### config.mk
export PLATFORM = asap7
export DESIGN_NAME = bcd_seq_converter
export DESIGN_NICKNAME = d
export VERILOG_FILES = /design/src/rtl/bcd_seq_converter.sv
export SDC_FILE = /design/constraint.sdc
export NUM_CORES = 1
export LEC_CHECK = 0
export BUFFER_PORTS_ARGS = -buffer_cell BUFx2_ASAP7_75t_R
export CELL_PAD_IN_SITES_DETAIL_PLACEMENT = 2
export CELL_PAD_IN_SITES_GLOBAL_PLACEMENT = 2
export CORE_ASPECT_RATIO = 1.4
export CORE_UTILIZATION = 35
export CORNER = TC
export DETAILED_ROUTE_END_ITERATION = 10
export PLACE_DENSITY = 0.81
export SETUP_SLACK_MARGIN = 10.0
export SKIP_CTS_REPAIR_TIMING = 1
export SLEW_MARGIN = 20
export SYNTH_ARGS = -nofsm -noshare
export SYNTH_HDL_FRONTEND = slang
export SYNTH_SLANG_ARGS = --single-unit
### constraint.sdc
# times in ps, capacitances in fF
create_clock -name clk -period 530 [get_ports clk]
set_input_delay 106 -clock clk [delete_from_list [all_inputs] [get_ports clk]]
set_output_delay 106 -clock clk [all_outputs]
set_load 1 [all_outputs]
### src/rtl/bcd_seq_converter.sv
`default_nettype none
// ============================================================================
// Module      : bcd_seq_converter
// Description : Sequential packed-BCD to binary converter. Accepts one
//               operand of NDIGITS BCD digits through a valid/ready
//               handshake. It converts the operand one digit per clock,
//               most significant digit first (acc = acc*10 + digit). The
//               result is presented through a second valid/ready handshake.
//               A nibble greater than 9 flags an error. The digit index of
//               the most significant bad nibble is reported, and the binary
//               result is forced to 0.
// Ports       : clk        - clock, rising edge
//               rst        - synchronous active-high reset
//               in_valid   - operand offered
//               in_ready   - operand can be accepted (IDLE only)
//               bcd_in     - packed BCD operand, digit NDIGITS-1 is the MSD
//               out_valid  - result available (DONE only)
//               out_ready  - consumer takes the result
//               binary     - converted value (0 when error)
//               error      - operand held a non-BCD nibble
//               err_pos    - index of the most significant bad nibble
//               busy       - conversion in progress
// Revision    : 1.0 - initial release
// ============================================================================
module bcd_seq_converter #(
  parameter  int NDIGITS = 4,
  parameter  int BIN_W   = 14,
  localparam int POS_W   = (NDIGITS > 1) ? $clog2(NDIGITS) : 1
) (
  input  logic                 clk,
  input  logic                 rst,
  input  logic                 in_valid,
  output logic                 in_ready,
  input  logic [4*NDIGITS-1:0] bcd_in,
  output logic                 out_valid,
  input  logic                 out_ready,
  output logic [BIN_W-1:0]     binary,
  output logic                 error,
  output logic [POS_W-1:0]     err_pos,
  output logic                 busy
);

  localparam logic [BIN_W-1:0] C_TEN      = BIN_W'(10);
  localparam logic [POS_W-1:0] C_CNT_INIT = POS_W'(NDIGITS - 1);
  localparam logic [POS_W-1:0] C_CNT_ONE  = POS_W'(1);

  typedef enum logic [1:0] {
    S_IDLE = 2'd0,
    S_CONV = 2'd1,
    S_DONE = 2'd2
  } state_t;

  state_t                 state_q,   state_d;
  logic [4*NDIGITS-1:0]   operand_q, operand_d;
  logic [BIN_W-1:0]       acc_q,     acc_d;
  logic [POS_W-1:0]       cnt_q,     cnt_d;
  logic                   err_q,     err_d;
  logic [POS_W-1:0]       err_pos_q, err_pos_d;

  logic [4*NDIGITS-1:0]   digit_sh;
  logic [3:0]             digit;
  logic [BIN_W-1:0]       digit_ext;

  // The current digit is selected by shifting the operand right by 4*cnt.
  always_comb begin
    digit_sh  = operand_q >> {cnt_q, 2'b00};
    digit     = digit_sh[3:0];
    digit_ext = {{(BIN_W-4){1'b0}}, digit};
  end

  always_comb begin
    state_d   = state_q;
    operand_d = operand_q;
    acc_d     = acc_q;
    cnt_d     = cnt_q;
    err_d     = err_q;
    err_pos_d = err_pos_q;

    case (state_q)
      S_IDLE: begin
        if (in_valid) begin
          operand_d = bcd_in;
          acc_d     = '0;
          err_d     = 1'b0;
          err_pos_d = '0;
          cnt_d     = C_CNT_INIT;
          state_d   = S_CONV;
        end
      end

      S_CONV: begin
        // Bad digits still go through the accumulator. This keeps the
        // latency fixed, and the result is masked at the output anyway.
        acc_d = acc_q * C_TEN + digit_ext;
        // Only the first bad digit is recorded. Scanning runs MSD first,
        // so that digit is the most significant one.
        if ((digit > 4'd9) && !err_q) begin
          err_d     = 1'b1;
          err_pos_d = cnt_q;
        end
        if (cnt_q == '0) begin
          state_d = S_DONE;
        end else begin
          cnt_d = cnt_q - C_CNT_ONE;
        end
      end

      S_DONE: begin
        if (out_ready) begin
          state_d = S_IDLE;
        end
      end

      default: begin
        state_d = S_IDLE;
      end
    endcase
  end

  always_ff @(posedge clk) begin
    if (rst) begin
      state_q   <= S_IDLE;
      operand_q <= '0;
      acc_q     <= '0;
      cnt_q     <= '0;
      err_q     <= 1'b0;
      err_pos_q <= '0;
    end else begin
      state_q   <= state_d;
      operand_q <= operand_d;
      acc_q     <= acc_d;
      cnt_q     <= cnt_d;
      err_q     <= err_d;
      err_pos_q <= err_pos_d;
    end
  end

  // Result outputs are driven only in DONE and are 0 elsewhere. Nothing
  // changes state while waiting in DONE, so they stay stable under
  // backpressure.
  always_comb begin
    in_ready  = (state_q == S_IDLE);
    out_valid = (state_q == S_DONE);
    busy      = (state_q == S_CONV);
    binary    = (out_valid && !err_q) ? acc_q : '0;
    error     = out_valid && err_q;
    err_pos   = (out_valid && err_q) ? err_pos_q : '0;
  end

endmodule
`default_nettype wire
### asap7_excerpts/config.mk
# Excerpt of asap7/config.mk
# The design's config.mk overrides what is set with ?=.
export DONT_USE_CELLS          = *x1p*_ASAP7* *xp*_ASAP7*
export DONT_USE_CELLS          += SDF* ICG*
export PLACE_DENSITY ?= 0.60
export MIN_ROUTING_LAYER       ?= M2
export MIN_CLK_ROUTING_LAYER   ?= M4
export MAX_ROUTING_LAYER       ?= M7
### asap7_excerpts/tech.lef
# Excerpt of asap7/lef/asap7_tech_1x_201209.lef
LAYER M1
  TYPE ROUTING ;
  DIRECTION VERTICAL ;
  PITCH 0.036 ;
  WIDTH 0.018 ;
END M1
LAYER M2
  TYPE ROUTING ;
  DIRECTION HORIZONTAL ;
  WIDTH 0.018 ;
  PITCH 0.045 0.036 ;
END M2
LAYER M3
  TYPE ROUTING ;
  DIRECTION VERTICAL ;
  PITCH 0.036 ;
  WIDTH 0.018 ;
END M3
LAYER M4
  TYPE ROUTING ;
  DIRECTION HORIZONTAL ;
  PITCH 0.048 ;
  WIDTH 0.024 ;
END M4
LAYER M5
  TYPE ROUTING ;
  DIRECTION VERTICAL ;
  PITCH 0.048 ;
  WIDTH 0.024 ;
END M5
LAYER M6
  TYPE ROUTING ;
  DIRECTION HORIZONTAL ;
  PITCH 0.064 ;
  WIDTH 0.032 ;
END M6
LAYER M7
  TYPE ROUTING ;
  DIRECTION VERTICAL ;
  PITCH 0.064 ;
  WIDTH 0.032 ;
  TYPE ROUTING ;
  DIRECTION VERTICAL ;
END M7
# Excerpt of asap7/lef/asap7sc7p5t_28_R_1x_220121a.lef
SITE asap7sc7p5t
  CLASS CORE ;
  SIZE 0.054 BY 0.270 ;
END asap7sc7p5t
### asap7_excerpts/setRC.tcl
# Excerpt of asap7/setRC.tcl
# Resistance in kohm and capacitance in fF, per um of wire. Final timing uses extracted values instead.
set_layer_rc -layer M2 -resistance 4.62311E-02 -capacitance 1.84542E-01
set_layer_rc -layer M3 -resistance 3.63251E-02 -capacitance 1.53955E-01
set_layer_rc -layer M4 -resistance 2.03083E-02 -capacitance 1.89434E-01
set_layer_rc -layer M5 -resistance 1.93005E-02 -capacitance 1.71593E-01
set_layer_rc -layer M6 -resistance 1.18619E-02 -capacitance 1.76146E-01
set_layer_rc -layer M7 -resistance 1.25311E-02 -capacitance 1.47030E-01
set_wire_rc -signal -resistance 3.23151E-02 -capacitance 1.73323E-01
set_wire_rc -clock -resistance 5.13971E-02 -capacitance 1.44549E-01
### asap7_excerpts/cells.lib
/* An excerpt, not the whole library; the values are those that the flow read. It holds, for a
   selection of cell families, the type with the most instances after synthesis of run 1. It also
   covers part of the worst setup path after layout of run 1. Delay tables are given for some arcs
   of that path, cut to the rows and columns near its slews and loads. Of an arc's conditions, only
   those that set its delay on the path are kept. Units and nominal conditions, the same in each
   file, are given once. Other cells, attributes and tables are omitted. */
/* asap7/lib/NLDM/asap7sc7p5t_AO_RVT_TT_nldm_211120.lib.gz */
library (asap7sc7p5t_AO_RVT_TT_nldm_211120) {
  delay_model : table_lookup;
  capacitive_load_unit (1,ff);
  leakage_power_unit : "1pW";
  time_unit : "1ps";
  voltage_unit : "1V";
  input_threshold_pct_fall : 50;
  input_threshold_pct_rise : 50;
  nom_temperature : 25;
  nom_voltage : 0.7;
  output_threshold_pct_fall : 50;
  output_threshold_pct_rise : 50;
  slew_lower_threshold_pct_fall : 10;
  slew_lower_threshold_pct_rise : 10;
  slew_upper_threshold_pct_fall : 90;
  slew_upper_threshold_pct_rise : 90;
  operating_conditions (PVT_0P7V_25C) {
    process : 1;
    temperature : 25;
    voltage : 0.7;
  }
  lu_table_template (delay_template_7x7_x1) {
    variable_1 : input_net_transition;
    variable_2 : total_output_net_capacitance;
  }
  cell (AO221x1_ASAP7_75t_R) {
    area : 0.1458;
    pin (Y) {
      direction : output;
      function : "(A1 * A2) + (B1 * B2) + (C)";
      timing () {
        related_pin : "B1";
        timing_sense : positive_unate;
        timing_type : combinational;
        when : "(A1 * !A2 * B2 * !C)";
        cell_fall (delay_template_7x7_x1) {
          index_1 ("5, 10, 20");
          index_2 ("1.44, 2.88");
          values ( \
            "30.4785, 36.3988", \
            "31.7204, 37.649", \
            "34.3809, 40.309" \
          );
        }
      }
    }
    pin (A1) {
      direction : input;
      capacitance : 0.47191;
    }
    pin (A2) {
      direction : input;
      capacitance : 0.437606;
    }
    pin (B1) {
      direction : input;
      capacitance : 0.517836;
    }
    pin (B2) {
      direction : input;
      capacitance : 0.484954;
    }
    pin (C) {
      direction : input;
      capacitance : 0.481658;
    }
  }
}
/* asap7/lib/NLDM/asap7sc7p5t_INVBUF_RVT_TT_nldm_220122.lib.gz */
library (asap7sc7p5t_INVBUF_RVT_TT_nldm_211120) {
  lu_table_template (delay_template_7x7_x1) {
    variable_1 : input_net_transition;
    variable_2 : total_output_net_capacitance;
  }
  cell (INVx1_ASAP7_75t_R) {
    area : 0.04374;
    leakage_power () {
      value : 51.1588;
    }
    pin (Y) {
      direction : output;
      function : "!A";
      timing () {
        related_pin : "A";
        timing_sense : negative_unate;
        timing_type : combinational;
        cell_fall (delay_template_7x7_x1) {
          index_1 ("5, 10, 20");
          index_2 ("1.44, 2.88");
          values ( \
            "8.39622, 13.0781", \
            "10.1596, 14.8368", \
            "13.3743, 18.4017" \
          );
        }
      }
    }
    pin (A) {
      direction : input;
      capacitance : 0.619928;
    }
  }
}
/* asap7/lib/NLDM/asap7sc7p5t_SEQ_RVT_TT_nldm_220123.lib */
library (asap7sc7p5t_SEQ_RVT_TT_nldm_220123) {
  lu_table_template (delay_template_7x7) {
    variable_1 : input_net_transition;
    variable_2 : total_output_net_capacitance;
  }
  cell (DFFHQNx1_ASAP7_75t_R) {
    area : 0.2916;
    leakage_power () {
      value : 229.737;
    }
    pin (QN) {
      direction : output;
      function : "IQN";
      timing () {
        related_pin : "CLK";
        timing_sense : non_unate;
        timing_type : rising_edge;
        cell_fall (delay_template_7x7) {
          index_1 ("20, 40, 80");
          index_2 ("1.44, 2.88, 5.76");
          values ( \
            "55.6394, 63.9543, 76.3841", \
            "61.2689, 69.5821, 82.014", \
            "69.0054, 77.3232, 89.7627" \
          );
        }
      }
    }
    pin (CLK) {
      direction : input;
      capacitance : 0.474736;
    }
    pin (D) {
      direction : input;
      capacitance : 0.558822;
    }
    ff (IQN,IQNN) {
      clocked_on : "CLK";
      next_state : "!D";
    }
  }
}
/* asap7/lib/NLDM/asap7sc7p5t_SIMPLE_RVT_TT_nldm_211120.lib.gz */
library (asap7sc7p5t_SIMPLE_RVT_TT_nldm_211120) {
  lu_table_template (delay_template_7x7_x1) {
    variable_1 : input_net_transition;
    variable_2 : total_output_net_capacitance;
  }
  cell (AND5x1_ASAP7_75t_R) {
    area : 0.11664;
    pin (Y) {
      direction : output;
      function : "(A * B * C * D * E)";
      timing () {
        related_pin : "E";
        timing_sense : positive_unate;
        timing_type : combinational;
        cell_rise (delay_template_7x7_x1) {
          index_1 ("20, 40");
          index_2 ("5.76, 11.52");
          values ( \
            "63.2084, 86.7433", \
            "65.7611, 89.3145" \
          );
        }
      }
    }
    pin (A) {
      direction : input;
      capacitance : 0.515454;
    }
    pin (B) {
      direction : input;
      capacitance : 0.467662;
    }
    pin (C) {
      direction : input;
      capacitance : 0.466734;
    }
    pin (D) {
      direction : input;
      capacitance : 0.468173;
    }
    pin (E) {
      direction : input;
      capacitance : 0.505024;
    }
  }
  cell (NAND2x1_ASAP7_75t_R) {
    area : 0.08748;
    leakage_power () {
      value : 91.2355;
    }
    pin (Y) {
      direction : output;
      function : "(!A) + (!B)";
    }
    pin (A) {
      direction : input;
      capacitance : 0.990183;
    }
    pin (B) {
      direction : input;
      capacitance : 0.990331;
    }
  }
  cell (OR4x1_ASAP7_75t_R) {
    area : 0.10206;
    pin (Y) {
      direction : output;
      function : "(A) + (B) + (C) + (D)";
      timing () {
        related_pin : "D";
        timing_sense : positive_unate;
        timing_type : combinational;
        cell_fall (delay_template_7x7_x1) {
          index_1 ("10, 20, 40");
          index_2 ("1.44, 2.88, 5.76");
          values ( \
            "41.7428, 48.3407, 59.393", \
            "43.6281, 50.2253, 61.2706", \
            "47.0284, 53.5922, 64.6341" \
          );
        }
      }
    }
    pin (A) {
      direction : input;
      capacitance : 0.596175;
    }
    pin (B) {
      direction : input;
      capacitance : 0.551855;
    }
    pin (C) {
      direction : input;
      capacitance : 0.547777;
    }
    pin (D) {
      direction : input;
      capacitance : 0.567232;
    }
  }
}
# ---- After elaboration in Yosys (flattened, before gate mapping)
# Cells that the tools add are included.
dict set report classes {
  n_addsub 2
  mul 1
  n_lt_le_gt_ge 1
  n_eq_ne 7
  n_shift 1
  n_mux 17
  n_reduce_logical 12
}
# op count
set op_table {}
lappend op_table {{14-bit two-way mux} 2}
lappend op_table {{14-bit case mux with 2 select lines} 1}
lappend op_table {{2-bit two-way mux} 8}
lappend op_table {{16-bit by 4-bit right shift with 4-bit output} 1}
lappend op_table {{14-bit by 4-bit adder with 14-bit output} 1}
lappend op_table {{14-bit by 3-bit multiplier with 13-bit output (second input constant)} 1}
lappend op_table {{3-bit AND reduction} 3}
lappend op_table {{2-bit case mux with 2 select lines} 2}
lappend op_table {{2-bit by 1-bit inequality test with 1-bit output (second input constant)} 3}
lappend op_table {{2-bit case mux with 3 select lines} 1}
lappend op_table {{4-bit greater-than comparator (second input constant)} 1}
lappend op_table {{2-bit logical NOT} 2}
lappend op_table {{2-bit inequality test (second input constant)} 2}
lappend op_table {{2-bit AND reduction} 2}
lappend op_table {{1-bit logical AND} 3}
lappend op_table {{2-bit by 1-bit == test with 1-bit output (second input constant)} 1}
lappend op_table {{2-bit == test (second input constant)} 1}
lappend op_table {{1-bit two-way mux} 2}
lappend op_table {{1-bit case mux with 2 select lines} 1}
lappend op_table {{2-bit nonzero test} 1}
lappend op_table {{2-bit by 1-bit subtractor with 2-bit output (second input constant)} 1}
lappend op_table {{1-bit logical NOT} 1}
dict set report totals {
  ff_bits 37
  wordCells 47
}

# ---- Longest topological paths before layout
# Gate-level depths: netlist of run 1.
dict set report depth {
  depth_word 5
  mapped_depth 15
}

# ---- Worst setup path after synthesis of run 1
# No wires, ideal clock.
dict set report synth_path {
  path_type {register to register}
  startpoint {reg acc_q[1]}
  endpoint {reg acc_q[13]}
  setup_ps 17.6
  arrival_time_ps 496.9
  required_time_ps 512.4
  setup_slack_ps 15.5
  stages_incl_launch_ff 16
  path_buffers 2
  synth_period_minus_slack_ps 514.5
  path_cell_list {DFFHQNx1 BUFx2 XNOR2x2 OR2x2 INVx1 FAx1 NOR2x1 AO22x2 AO22x2 BUFx6f OA21x2 OR4x1 XOR2x2 AND4x1 AND5x1 OR3x1}
}
dict set report synth_via {
  elab_chain_cells 3
}
# item line_no
set synth_rtl {}
lappend synth_rtl {{start, declared} 55} ;# logic [BIN_W-1:0] acc_q, acc_d;
lappend synth_rtl {{start signal, assigned} 124} ;# acc_q <= '0;
lappend synth_rtl {{start signal, assigned} 131} ;# acc_q <= acc_d;
lappend synth_rtl {{14-bit by 3-bit multiplier with 13-bit output} 94} ;# acc_d = acc_q * C_TEN + digit_ext;
lappend synth_rtl {{14-bit by 4-bit adder with 14-bit output} 94}
lappend synth_rtl {{14-bit case mux with 2 select lines} 79} ;# case (state_q)
# No other way between the ends.
# A chain may end at the register's enable or synchronous reset.

# ---- Final worst setup path of run 1
# Same ends and word-level chain as after synthesis.

# ---- The excerpt's cells in the synthesized netlist of run 1
# cell_type count area_um2
set synth_cells_by_type {}
lappend synth_cells_by_type {DFFHQNx1 37 10.789}
lappend synth_cells_by_type {NAND2x1 36 3.149}
lappend synth_cells_by_type {INVx1 34 1.487}
lappend synth_cells_by_type {AO221x1 5 0.729}
lappend synth_cells_by_type {AND5x1 3 0.350}
lappend synth_cells_by_type {OR4x1 2 0.204}
lappend synth_cells_by_type {{other types (33)} 285 31.026}
lappend synth_cells_by_type {{all cells} 402 47.735}

# ---- Slew, load and delay along the final worst setup path of run 1
# With extracted wires. A load is pins plus wire; the timer also models wire resistance, so a delay can differ from the table's value at that load.
dict set report layout_path_start {
  path_type {register to register}
  launch_clock_arrival_ps 55.5
}
# cell_type arc edges wire_delay_in_ps input_slew_ps load_cap_fF arc_delay_ps t_out_ps
set layout_path_arcs {}
lappend layout_path_arcs {DFFHQNx1 CLK->QN rise->fall 0.0 22.1 1.82 58.3 113.9}
lappend layout_path_arcs {XNOR2x2 A->Y fall->rise 0.2 28.2 1.63 34.9 148.9}
lappend layout_path_arcs {OR2x2 A->Y rise->rise 0.1 13.5 0.72 20.0 169.0}
lappend layout_path_arcs {INVx1 A->Y rise->fall 0.1 8.0 1.54 9.7 178.8}
lappend layout_path_arcs {FAx1 CI->CON fall->rise 0.1 12.9 3.23 40.9 219.7}
lappend layout_path_arcs {NOR2x1 B->Y rise->fall 0.3 75.0 1.49 25.5 245.5}
lappend layout_path_arcs {AO22x2 B2->Y fall->fall 0.1 30.7 1.24 32.6 278.2}
lappend layout_path_arcs {AO221x1 B1->Y fall->fall 0.1 10.9 2.81 37.5 315.7}
lappend layout_path_arcs {AND2x2 B->Y fall->fall 0.2 27.3 2.06 28.0 343.9}
lappend layout_path_arcs {OR4x1 D->Y fall->fall 0.2 12.4 4.41 54.1 398.1}
lappend layout_path_arcs {XOR2x2 A->Y fall->rise 1.2 41.5 3.66 48.0 447.3}
lappend layout_path_arcs {AND4x1 B->Y rise->rise 0.1 22.8 1.55 36.5 483.9}
lappend layout_path_arcs {AND5x1 E->Y rise->rise 0.2 22.0 0.85 43.4 527.4}
lappend layout_path_arcs {OR3x1 A->Y rise->rise 0.1 17.6 0.62 16.8 544.3}
dict set report layout_capture {
  arrival_time_ps 544.3
  required_time_ps 575.5
  setup_slack_ps 31.2
}

==> results of run 1 <==
## sequential cells by signal, indices dropped and copies added (netlist names)
register   count
acc_q         14
err_q          1
state_q        2
operand_q     16
err_pos_q      2
cnt_q          2
## cells by family after synthesis
family / count (synthesis) / share of synthesized area (%)
simple gates: 164 / 31.2
compound gates: 99 / 25.4
buf+inv: 65 / 8.37
flops: 37 / 22.6
xor+xnor: 31 / 10.4
fa+ha+maj: 6 / 1.95
## cell usage in the layout (no fill, tap or decap)
cell type   n
BUFx2      40
DFFHQNx1   37
NAND2x1    36
INVx1      34
NOR2x1     31
OA211x2    27
AND3x1     26
XNOR2x2    25
OA21x2     21
AND2x2     20
OR2x2      20
OR3x1      16
BUFx3      14
AO21x1     13
OAI22x1     9
XOR2x2      5
OAI21x1     5
AOI211x1    5
AO221x1     5
BUFx4       5
MAJx2       4
AOI21x1     4
AND5x1      3
OR5x1       3
AND4x1      3
OA22x2      2
AO32x1      2
AO22x2      2
OR4x1       2
NOR3x1      2
FAx1        2
BUFx10      2
XNOR2x1     1
OR2x6       1
AO31x2      1
OA31x2      1
NAND3x1     1
OA221x2     1
AO211x2     1
## report_power, final
group	internal, W	switching, W
Sequential	0.0000915	0.00000651
Clock	0.0000346	0.0000279
Combinational	0.0000332	0.0000336
Total	0.000159	0.0000680
## through the flow
stage | instances | hold slack, ps
after CTS | 530 | 71.8
after global routing | 532 | 71.0
after floorplan | 402 | 74.2
final | 532 | 72.8
after detailed placement | 522 | 77.0
after global placement | 522 | 76.9
## final cells by class
| cell class | count | area, sq um |
|---|---|---|
| inverter | 34 | 1.49 |
| timing repair buffer | 53 | 4.07 |
| tap | 100 | 2.92 |
| multi-input combinational | 300 | 33.0 |
| sequential | 37 | 10.8 |
| fill | 857 | 79.5 |
| clock buffer | 8 | 0.991 |
## path summary, 6_finish.rpt
path              slack [ps]       endpoint           from  cells after the start
setup / recovery          31      acc_q[13]       acc_q[1]                     13
hold / removal            73     state_q[1]            rst                      2
setup reg to reg          31      acc_q[13]       acc_q[1]                     13
hold reg to reg           78  operand_q[14]  operand_q[14]                      2
## layer usage
layer,track usage [%],vias to the layer above,part of all wire [%]
M1,-,1433,-
M2,13.5,1967,36
M3,17.9,108,58
M4,1.63,19,4.1
M5,1.65,0,2.1
M6,0,0,0
M7,0,-,0
==> results.cfg, run 1 <==
[floorplan]
die_width_um = 11.9
initial_core_util_pct = 36.0
die_area_sq_um = 188
rows = 50
die_y_um = 15.8
io_pins = 40
design.core.area_sq_um = 133

[sta]
rsz0062_at_grt = false
fin_crit_ps = 499
report.final.slew_viol_count = 0
finClkSkew_ps = 2.91
max-slew-margin-rel_pct = 34.3
hold_viol_final = 0
period_share_pct = 94.1
setup_viol = 0
finalSetupTns_ps = 0
worstMarginPinSlew_ps = 210
fin_ws_ps = 31.2
clock.fmax_mhz = 2000

[yosys]
synth.area.top_cells = DFFHQNx1 (23%), XNOR2x2 (8.4%), NAND2x1 (6.6%), OA211x2 (6.6%), NOR2x1 (5.7%)
ys_warn_count = 1
synthArstFlopShare_pct = 0
yosysUniqueCellTypes = 39
synth-seq-cells = 37
syn_area_per_cell_sq_um = 0.119
synth_area_sq_um = 47.7
syn-instance-count = 402
yosysSeqAreaShare_pct = 22.6
synth_nets = 424
yosysTopAreaCellShare_pct = 22.6
synthTopCellsByCount = DFFHQNx1 (37), NAND2x1 (36), INVx1 (34), NOR2x1 (31), OA211x2 (27)
synthFlopType = DFFHQNx1
yosysMostFrequentCell = DFFHQNx1
yosysTopAreaCell = DFFHQNx1

[critical_path]
path_buf_inv = 1
slowest_delay_ps = 58
start_kind = flip-flop
crit_slowest_cell = DFFHQNx1
crit_type = flip-flop to flip-flop
crit_family = simple AND/OR/NAND/NOR gates
crit_path_max_fanout = 4
arrival_ps = 544
required_ps = 576
crit_path_end_kind = flip-flop
cp_cell_sequence = XNOR2x2 > OR2x2 > INVx1 > FAx1 > NOR2x1 > AO22x2 > AO221x1 > AND2x2 > OR4x1 > XOR2x2 > AND4x1 > AND5x1 > OR3x1

[clock_network]
clock-sinks = 37
insertion_delay_ps = 56
cts_buffers = 5
cts.clk_slew.worst_paths_ps = 23
cts_max_level = 2
tritoncts = done
cts_root_buffer = BUFx4
clk_path_buf_depth = 2

[final_layout]
postLayoutCoreUtil_pct = 40.1
final_area_sq_um = 53.2
syn2layout_area_growth_pct = 11.5
diodes = 0
layout-drive-gt1-share_pct = 44.4
layout.nets = 453

[placement]
post_dp_cell_area_sq_um = 52.0
port_buffers = 39
hpwl_um = 874
place_ws_ps = 17.7
gp_congestion = 0.545

[pwr]
total_power_w = 0.000227
p_leak_nw = 52.5
ir_drop_v = 0.00139
power_density_mw_per_mm2 = 4270

[detailed_routing]
routed_wl_um = 1090
drtPass1Iterations = 2
final_antenna_net_count = 0
drt-initial-drc-count = 69
wl_m3_um = 636
vias = 3527
viasPerCell = 6.63
m2Wirelength_um = 389
drt-wirelength-per-cell_um = 2.06
drc = 0
routed-wl-m4_um = 45

[global_route]
overflow = 0
first_global_vias = 3591
grt_pass1_wl_um = 1760
grt_usage_pct = 7.31
grt_max_degree = 32

[hold_path]
hold_class = primary input to flip-flop

[flow_run]
maxCapViolCount = 0

[run_status]
status = finished, final reports clean
(Power assumes the default switching activity.)
==> inputs of run 2 (changes only) <==
--- a/config.mk
+++ b/config.mk
@@ -5,7 +5,7 @@
 export SDC_FILE = /design/constraint.sdc
 export NUM_CORES = 1
 export LEC_CHECK = 0
-export BUFFER_PORTS_ARGS = -buffer_cell BUFx2_ASAP7_75t_R
+export BUFFER_PORTS_ARGS = -buffer_cell BUFx4_ASAP7_75t_R
 export CELL_PAD_IN_SITES_DETAIL_PLACEMENT = 2
 export CELL_PAD_IN_SITES_GLOBAL_PLACEMENT = 2
 export CORE_ASPECT_RATIO = 1.4
==> run 2 against run 1 <==
Against the previous run: core utilization is 1.0 points higher; critical endpoint unchanged; global-route usage hardly changed; largest power group unchanged; die area stayed put; critical path type unchanged; sequential cell count stayed put.
==> results.cfg, run 2 (same netlist as run 1, synthesis figures left out) <==
[critical_path]
slowest_delay_ps = 72
crit_path_max_fanout = 7
start_kind = flip-flop
cp_cell_sequence = OR2x2 > OR2x2 > INVx1 > FAx1 > NOR2x1 > AO22x2 > AO22x2 > OA21x2 > OR4x1 > XOR2x2 > AND4x1 > AND5x1 > OR3x1
crit_slowest_cell = DFFHQNx2
required_ps = 575
crit_type = flip-flop to flip-flop
arrival_ps = 552
crit_path_end_kind = flip-flop

[floorplan]
die_y_um = 15.8
die_width_um = 11.9
design.core.area_sq_um = 133
die_area_sq_um = 188
rows = 50
io_pins = 40
initial_core_util_pct = 36.0

[placement]
port_buffers = 39
dp_cells = 522
gp_congestion = 0.550
hpwl_um = 872
place_ws_ps = 18.1

[final_layout]
top_regs = operand_q x16, acc_q x14
regArea_sq_um = 10.8
regMostFlops = operand_q
layout.nets = 451
multiInputGateArea_sq_um = 33.0
syn2layout_area_growth_pct = 14.3
layoutNonFillerInstCount = 530
layout-drive-gt1-share_pct = 44.4
postLayoutCoreUtil_pct = 41.1
final_common_cell = BUFx4
mostFrequentLayoutCells = BUFx4 (44), NAND2x1 (36), DFFHQNx1 (36), INVx1 (34), NOR2x1 (31)
nFillCells = 845
largest_reg_flops = 16
diodes = 0

[sta]
period_share_pct = 95.6
rsz0062_at_grt = false
hold_viol_final = 0
finalSetupTns_ps = 0
max-slew-margin-rel_pct = 34.9
clock.fmax_mhz = 1970
fin_ws_ps = 23.1
worstMarginPinSlew_ps = 208
report.final.slew_viol_count = 0
finClkSkew_ps = 3.33
setup_viol = 0
fin_crit_ps = 507

[global_route]
grt_pass1_wl_um = 1750
overflow = 0
first_global_vias = 3630
grt_max_degree = 32
grt_usage_pct = 7.31

[detailed_routing]
drc = 0
drt-wirelength-per-cell_um = 2.05
final_antenna_net_count = 0
drt-initial-drc-count = 89
vias = 3502
routed_wl_um = 1090
drtPass1Iterations = 3
viasPerCell = 6.61

[hold_path]
hold_class = primary input to flip-flop

[clock_network]
cts_root_buffer = BUFx4
cts_buffers = 5
clock-sinks = 37
cts.clk_slew.worst_paths_ps = 24
insertion_delay_ps = 57
tritoncts = done
cts_max_level = 2
clk_path_buf_depth = 2

[pwr]
p_leak_nw = 55.6
power_density_mw_per_mm2 = 4540
ir_drop_v = 0.00165

[flow_run]
maxCapViolCount = 0

[run_status]
status = finished, final reports clean
-- run 2: cell count changes in the layout (fill, tap and decap cells not counted) --
cell      previous run  this run
BUFx3               14        12
BUFx2               40         0
DFFHQNx2             0         1
DFFHQNx1            37        36
BUFx4                5        44
BUFx24               0         1
-- run 2: worst paths after layout --
check                           cells past startpoint  slack (ps)          start       endpoint
worst max-delay path                               13          23       acc_q[2]      acc_q[13]
worst min-delay path                                2          72            rst       acc_q[8]
worst max register to register                     13          23       acc_q[2]      acc_q[13]
worst min register to register                      2          77  operand_q[14]  operand_q[14]
-- run 2: power breakdown --
group           total, W  internal [W]  switching (W)  leakage [nW]
Clock          0.0000815     0.0000515      0.0000300          1.93
Combinational  0.0000680     0.0000347      0.0000333          45.4
Sequential     0.0000983     0.0000915     0.00000673          8.31
-- run 2: routing by layer --
layer	wire (um)	global-route usage, %	share of wire [%]	vias to the layer above
M1	-	-	-	1429
M2	395	13.6	36	1971
M3	633	18.0	58	82
M4	34	1.37	3.1	20
M5	22	1.67	2.0	0
M6	0	0	0	0
M7	0	0	0	-
-- run 2: worst max-delay path: cells and delay by family (launching register included) --
family	cells	cell delay (ps)
simple gates	7	223
compound gates	3	97
flops	1	72
xor+xnor	1	48
fa+ha+maj	1	42
buf+inv	1	10
-- run 2: stage by stage --
stage                     hold slack [ps]  cell area [sq um]  power [W]
after floorplan                      74.2               47.7   0.000159
after global placement               77.0               53.2   0.000169
after detailed placement             77.2               53.2   0.000170
after CTS                            71.5               54.5   0.000250
after global routing                 70.7               54.5   0.000255
final                                71.9               54.5   0.000248
-- run 2: cell type report --
type,count,share of cell area [%]
multi-input combinational,300,60.4
sequential,37,19.8
timing repair buffer,51,9.22
tap,100,5.35
inverter,34,2.73
clock buffer,8,2.49
==> inputs of run 3 (changes only) <==
--- a/config.mk
+++ b/config.mk
@@ -5,14 +5,17 @@
 export SDC_FILE = /design/constraint.sdc
 export NUM_CORES = 1
 export LEC_CHECK = 0
+export ABC_AREA = 1
 export BUFFER_PORTS_ARGS = -buffer_cell BUFx4_ASAP7_75t_R
 export CELL_PAD_IN_SITES_DETAIL_PLACEMENT = 2
 export CELL_PAD_IN_SITES_GLOBAL_PLACEMENT = 2
 export CORE_ASPECT_RATIO = 1.4
-export CORE_UTILIZATION = 35
+export CORE_UTILIZATION = 34
 export CORNER = TC
 export DETAILED_ROUTE_END_ITERATION = 10
-export PLACE_DENSITY = 0.81
+export HOLD_SLACK_MARGIN = 6.0
+export MAX_ROUTING_LAYER = M5
+export PLACE_DENSITY = 0.8
 export SETUP_SLACK_MARGIN = 10.0
 export SKIP_CTS_REPAIR_TIMING = 1
 export SLEW_MARGIN = 20
==> run 3 against run 2 <==
Against the previous run: clock power barely moved; power fell by 4.6%; clock skew is essentially flat; highest routed layer unchanged; synthesized cell count shrank 11%; core utilization shrank 1.5 points; register-to-register slack gained 81 ps; largest cell class unchanged; critical path type is now flip-flop to primary output; critical path depth is 8 lower; routed wire length down 17%; count of clock-buffer cells in the layout stayed put; largest power group unchanged.
==> results.cfg, run 3 <==
[run_status]
status = finished, final reports clean

[critical_path]
crit_family = simple AND/OR/NAND/NOR gates
crit_slowest_cell = NAND2x1
start_kind = flip-flop
cp_cell_sequence = INVx1 > NOR2x1 > NAND2x1 > NOR2x1 > BUFx4
required_ps = 424
arrival_ps = 356
cp_common_cell = NOR2x1
r2r_slack_ps = 104
path_buf_inv = 2
slowest_delay_ps = 87
crit_type = flip-flop to primary output
crit_path_end_kind = primary output
crit_path_max_fanout = 14

[placement]
hpwl_um = 744
gp_congestion = 0.569
port_buffers = 39
post_dp_cell_area_sq_um = 48.4

[detailed_routing]
final_antenna_net_count = 0
routed-wl-m4_um = 41
drc = 0
routed_wl_um = 900
drt-initial-drc-count = 47
wl_m3_um = 511
vias = 2859
m2Wirelength_um = 323
drt-wirelength-per-cell_um = 1.85
drtPass1Iterations = 2
viasPerCell = 5.88

[floorplan]
design.core.area_sq_um = 126
initial_core_util_pct = 34.6
die_y_um = 15.4
die_width_um = 11.6
rows = 49
io_pins = 40
die_area_sq_um = 178

[yosys]
synth_area_sq_um = 43.5
synthTopCellsByCount = NOR2x1 (43), AOI21x1 (41), INVx1 (41), DFFHQNx1 (37), NAND2x1 (29)
ys_warn_count = 1
yosysUniqueCellTypes = 34
synth-seq-cells = 37
synthFlopType = DFFHQNx1
synth_nets = 380
yosysTopAreaCellShare_pct = 24.8
syn-instance-count = 358
yosysTopAreaCell = DFFHQNx1
yosysMostFrequentCell = NOR2x1
synthArstFlopShare_pct = 0
syn_area_per_cell_sq_um = 0.121
yosysSeqAreaShare_pct = 24.8
synth.area.top_cells = DFFHQNx1 (25%), AOI21x1 (11%), NOR2x1 (8.7%), XOR2x2 (7.4%), OA21x2 (6.1%)

[sta]
hold_viol_final = 0
setup_viol = 0
period_share_pct = 87.1
finClkSkew_ps = 3.33
clock.fmax_mhz = 2170
max-slew-margin-rel_pct = 47.5
worstMarginPinSlew_ps = 168
fin_crit_ps = 462
finalSetupTns_ps = 0
report.final.slew_viol_count = 0
rsz0062_at_grt = false

[clock_network]
clk_path_buf_depth = 2
clock-sinks = 37
insertion_delay_ps = 57
cts_max_level = 2
cts_buffers = 5
cts_root_buffer = BUFx4
tritoncts = done
cts.clk_slew.worst_paths_ps = 22

[final_layout]
final_common_cell = BUFx4
diodes = 0
regMostFlops = operand_q
layout-drive-gt1-share_pct = 34.5
top_regs = operand_q x16, acc_q x14
largest_reg_flops = 16
layout.nets = 409
mostFrequentLayoutCells = BUFx4 (44), NOR2x1 (43), INVx1 (41), AOI21x1 (41), DFFHQNx1 (37)
final_area_sq_um = 49.8
syn2layout_area_growth_pct = 14.6
postLayoutCoreUtil_pct = 39.6
nFillCells = 784

[global_route]
grt_usage_pct = 8.54
overflow = 0
grt_pass1_wl_um = 1490
first_global_vias = 3138
grt_max_degree = 27

[pwr]
p_leak_nw = 46.2
power_frac_clock_pct = 34.4
switching_power_w = 0.0000688
pwr-share-comb_pct = 23.5
ir_drop_v = 0.00129
seqPwrFrac_pct = 42.1
p_int_w = 0.000168
p_sw_share_pct = 29.1
power_density_mw_per_mm2 = 4750
total_power_w = 0.000236

[hold_path]
hold_class = flip-flop to flip-flop

[flow_run]
maxCapViolCount = 0
run 3: final cells by class:
| cell class | instances | area, sq um | share of cell area (%) |
|---|---|---|---|
| multi-input combinational | 256 | 28.5 | 57.3 |
| sequential | 37 | 10.8 | 21.7 |
| timing repair buffer | 41 | 4.16 | 8.34 |
| tap | 98 | 2.86 | 5.74 |
| inverter | 46 | 2.13 | 4.27 |
| clock buffer | 8 | 1.36 | 2.72 |
run 3: cells by family after synthesis:
kind of cell	share of synthesized area (%)
xor+xnor	12.0
buf+inv	9.56
compound gates	26.0
flops	24.8
fa+ha+maj	0.939
simple gates	26.6
run 3: worst min-delay path: stages, from the launching register on:
cell and delay [ps]:
DFFHQNx1 57, NAND2x1 10, AND3x1 17
run 3: power groups by stage:
stage               clock (W)  sequential, W  combinational (W)
finish              0.0000814      0.0000995          0.0000556
global route        0.0000854       0.000100          0.0000589
CTS                 0.0000827      0.0000996          0.0000563
detailed placement          0       0.000103          0.0000562
global placement            0       0.000103          0.0000556
floorplan                   0      0.0000986          0.0000538
run 3: path summary, 6_finish.rpt:
check	start	end	cells past startpoint
max	state_q[0]	binary[1]	5
min	err_pos_q[0]	err_pos_q[0]	2
max reg2reg	acc_q[4]	acc_q[9]	10
min reg2reg	err_pos_q[0]	err_pos_q[0]	2
run 3: through the flow:
stage	hold slack (ps)	setup slack [ps]	cells
3_5_place_dp	68.0	106	478
4_1_cts	68.3	62.2	486
6_report	68.7	68.5	486
5_1_grt	70.1	47.1	486
2_1_floorplan	64.3	131	358
3_3_place_gp	67.0	116	478
run 3: routing by layer:
layer	vias up	track usage (%)	share of wire (%)
M2	1558	12.0	36
M1	1185	-	-
M3	91	15.9	57
M7	-	-	0
M5	0	1.55	2.7
M4	25	1.81	4.6
M6	0	-	0
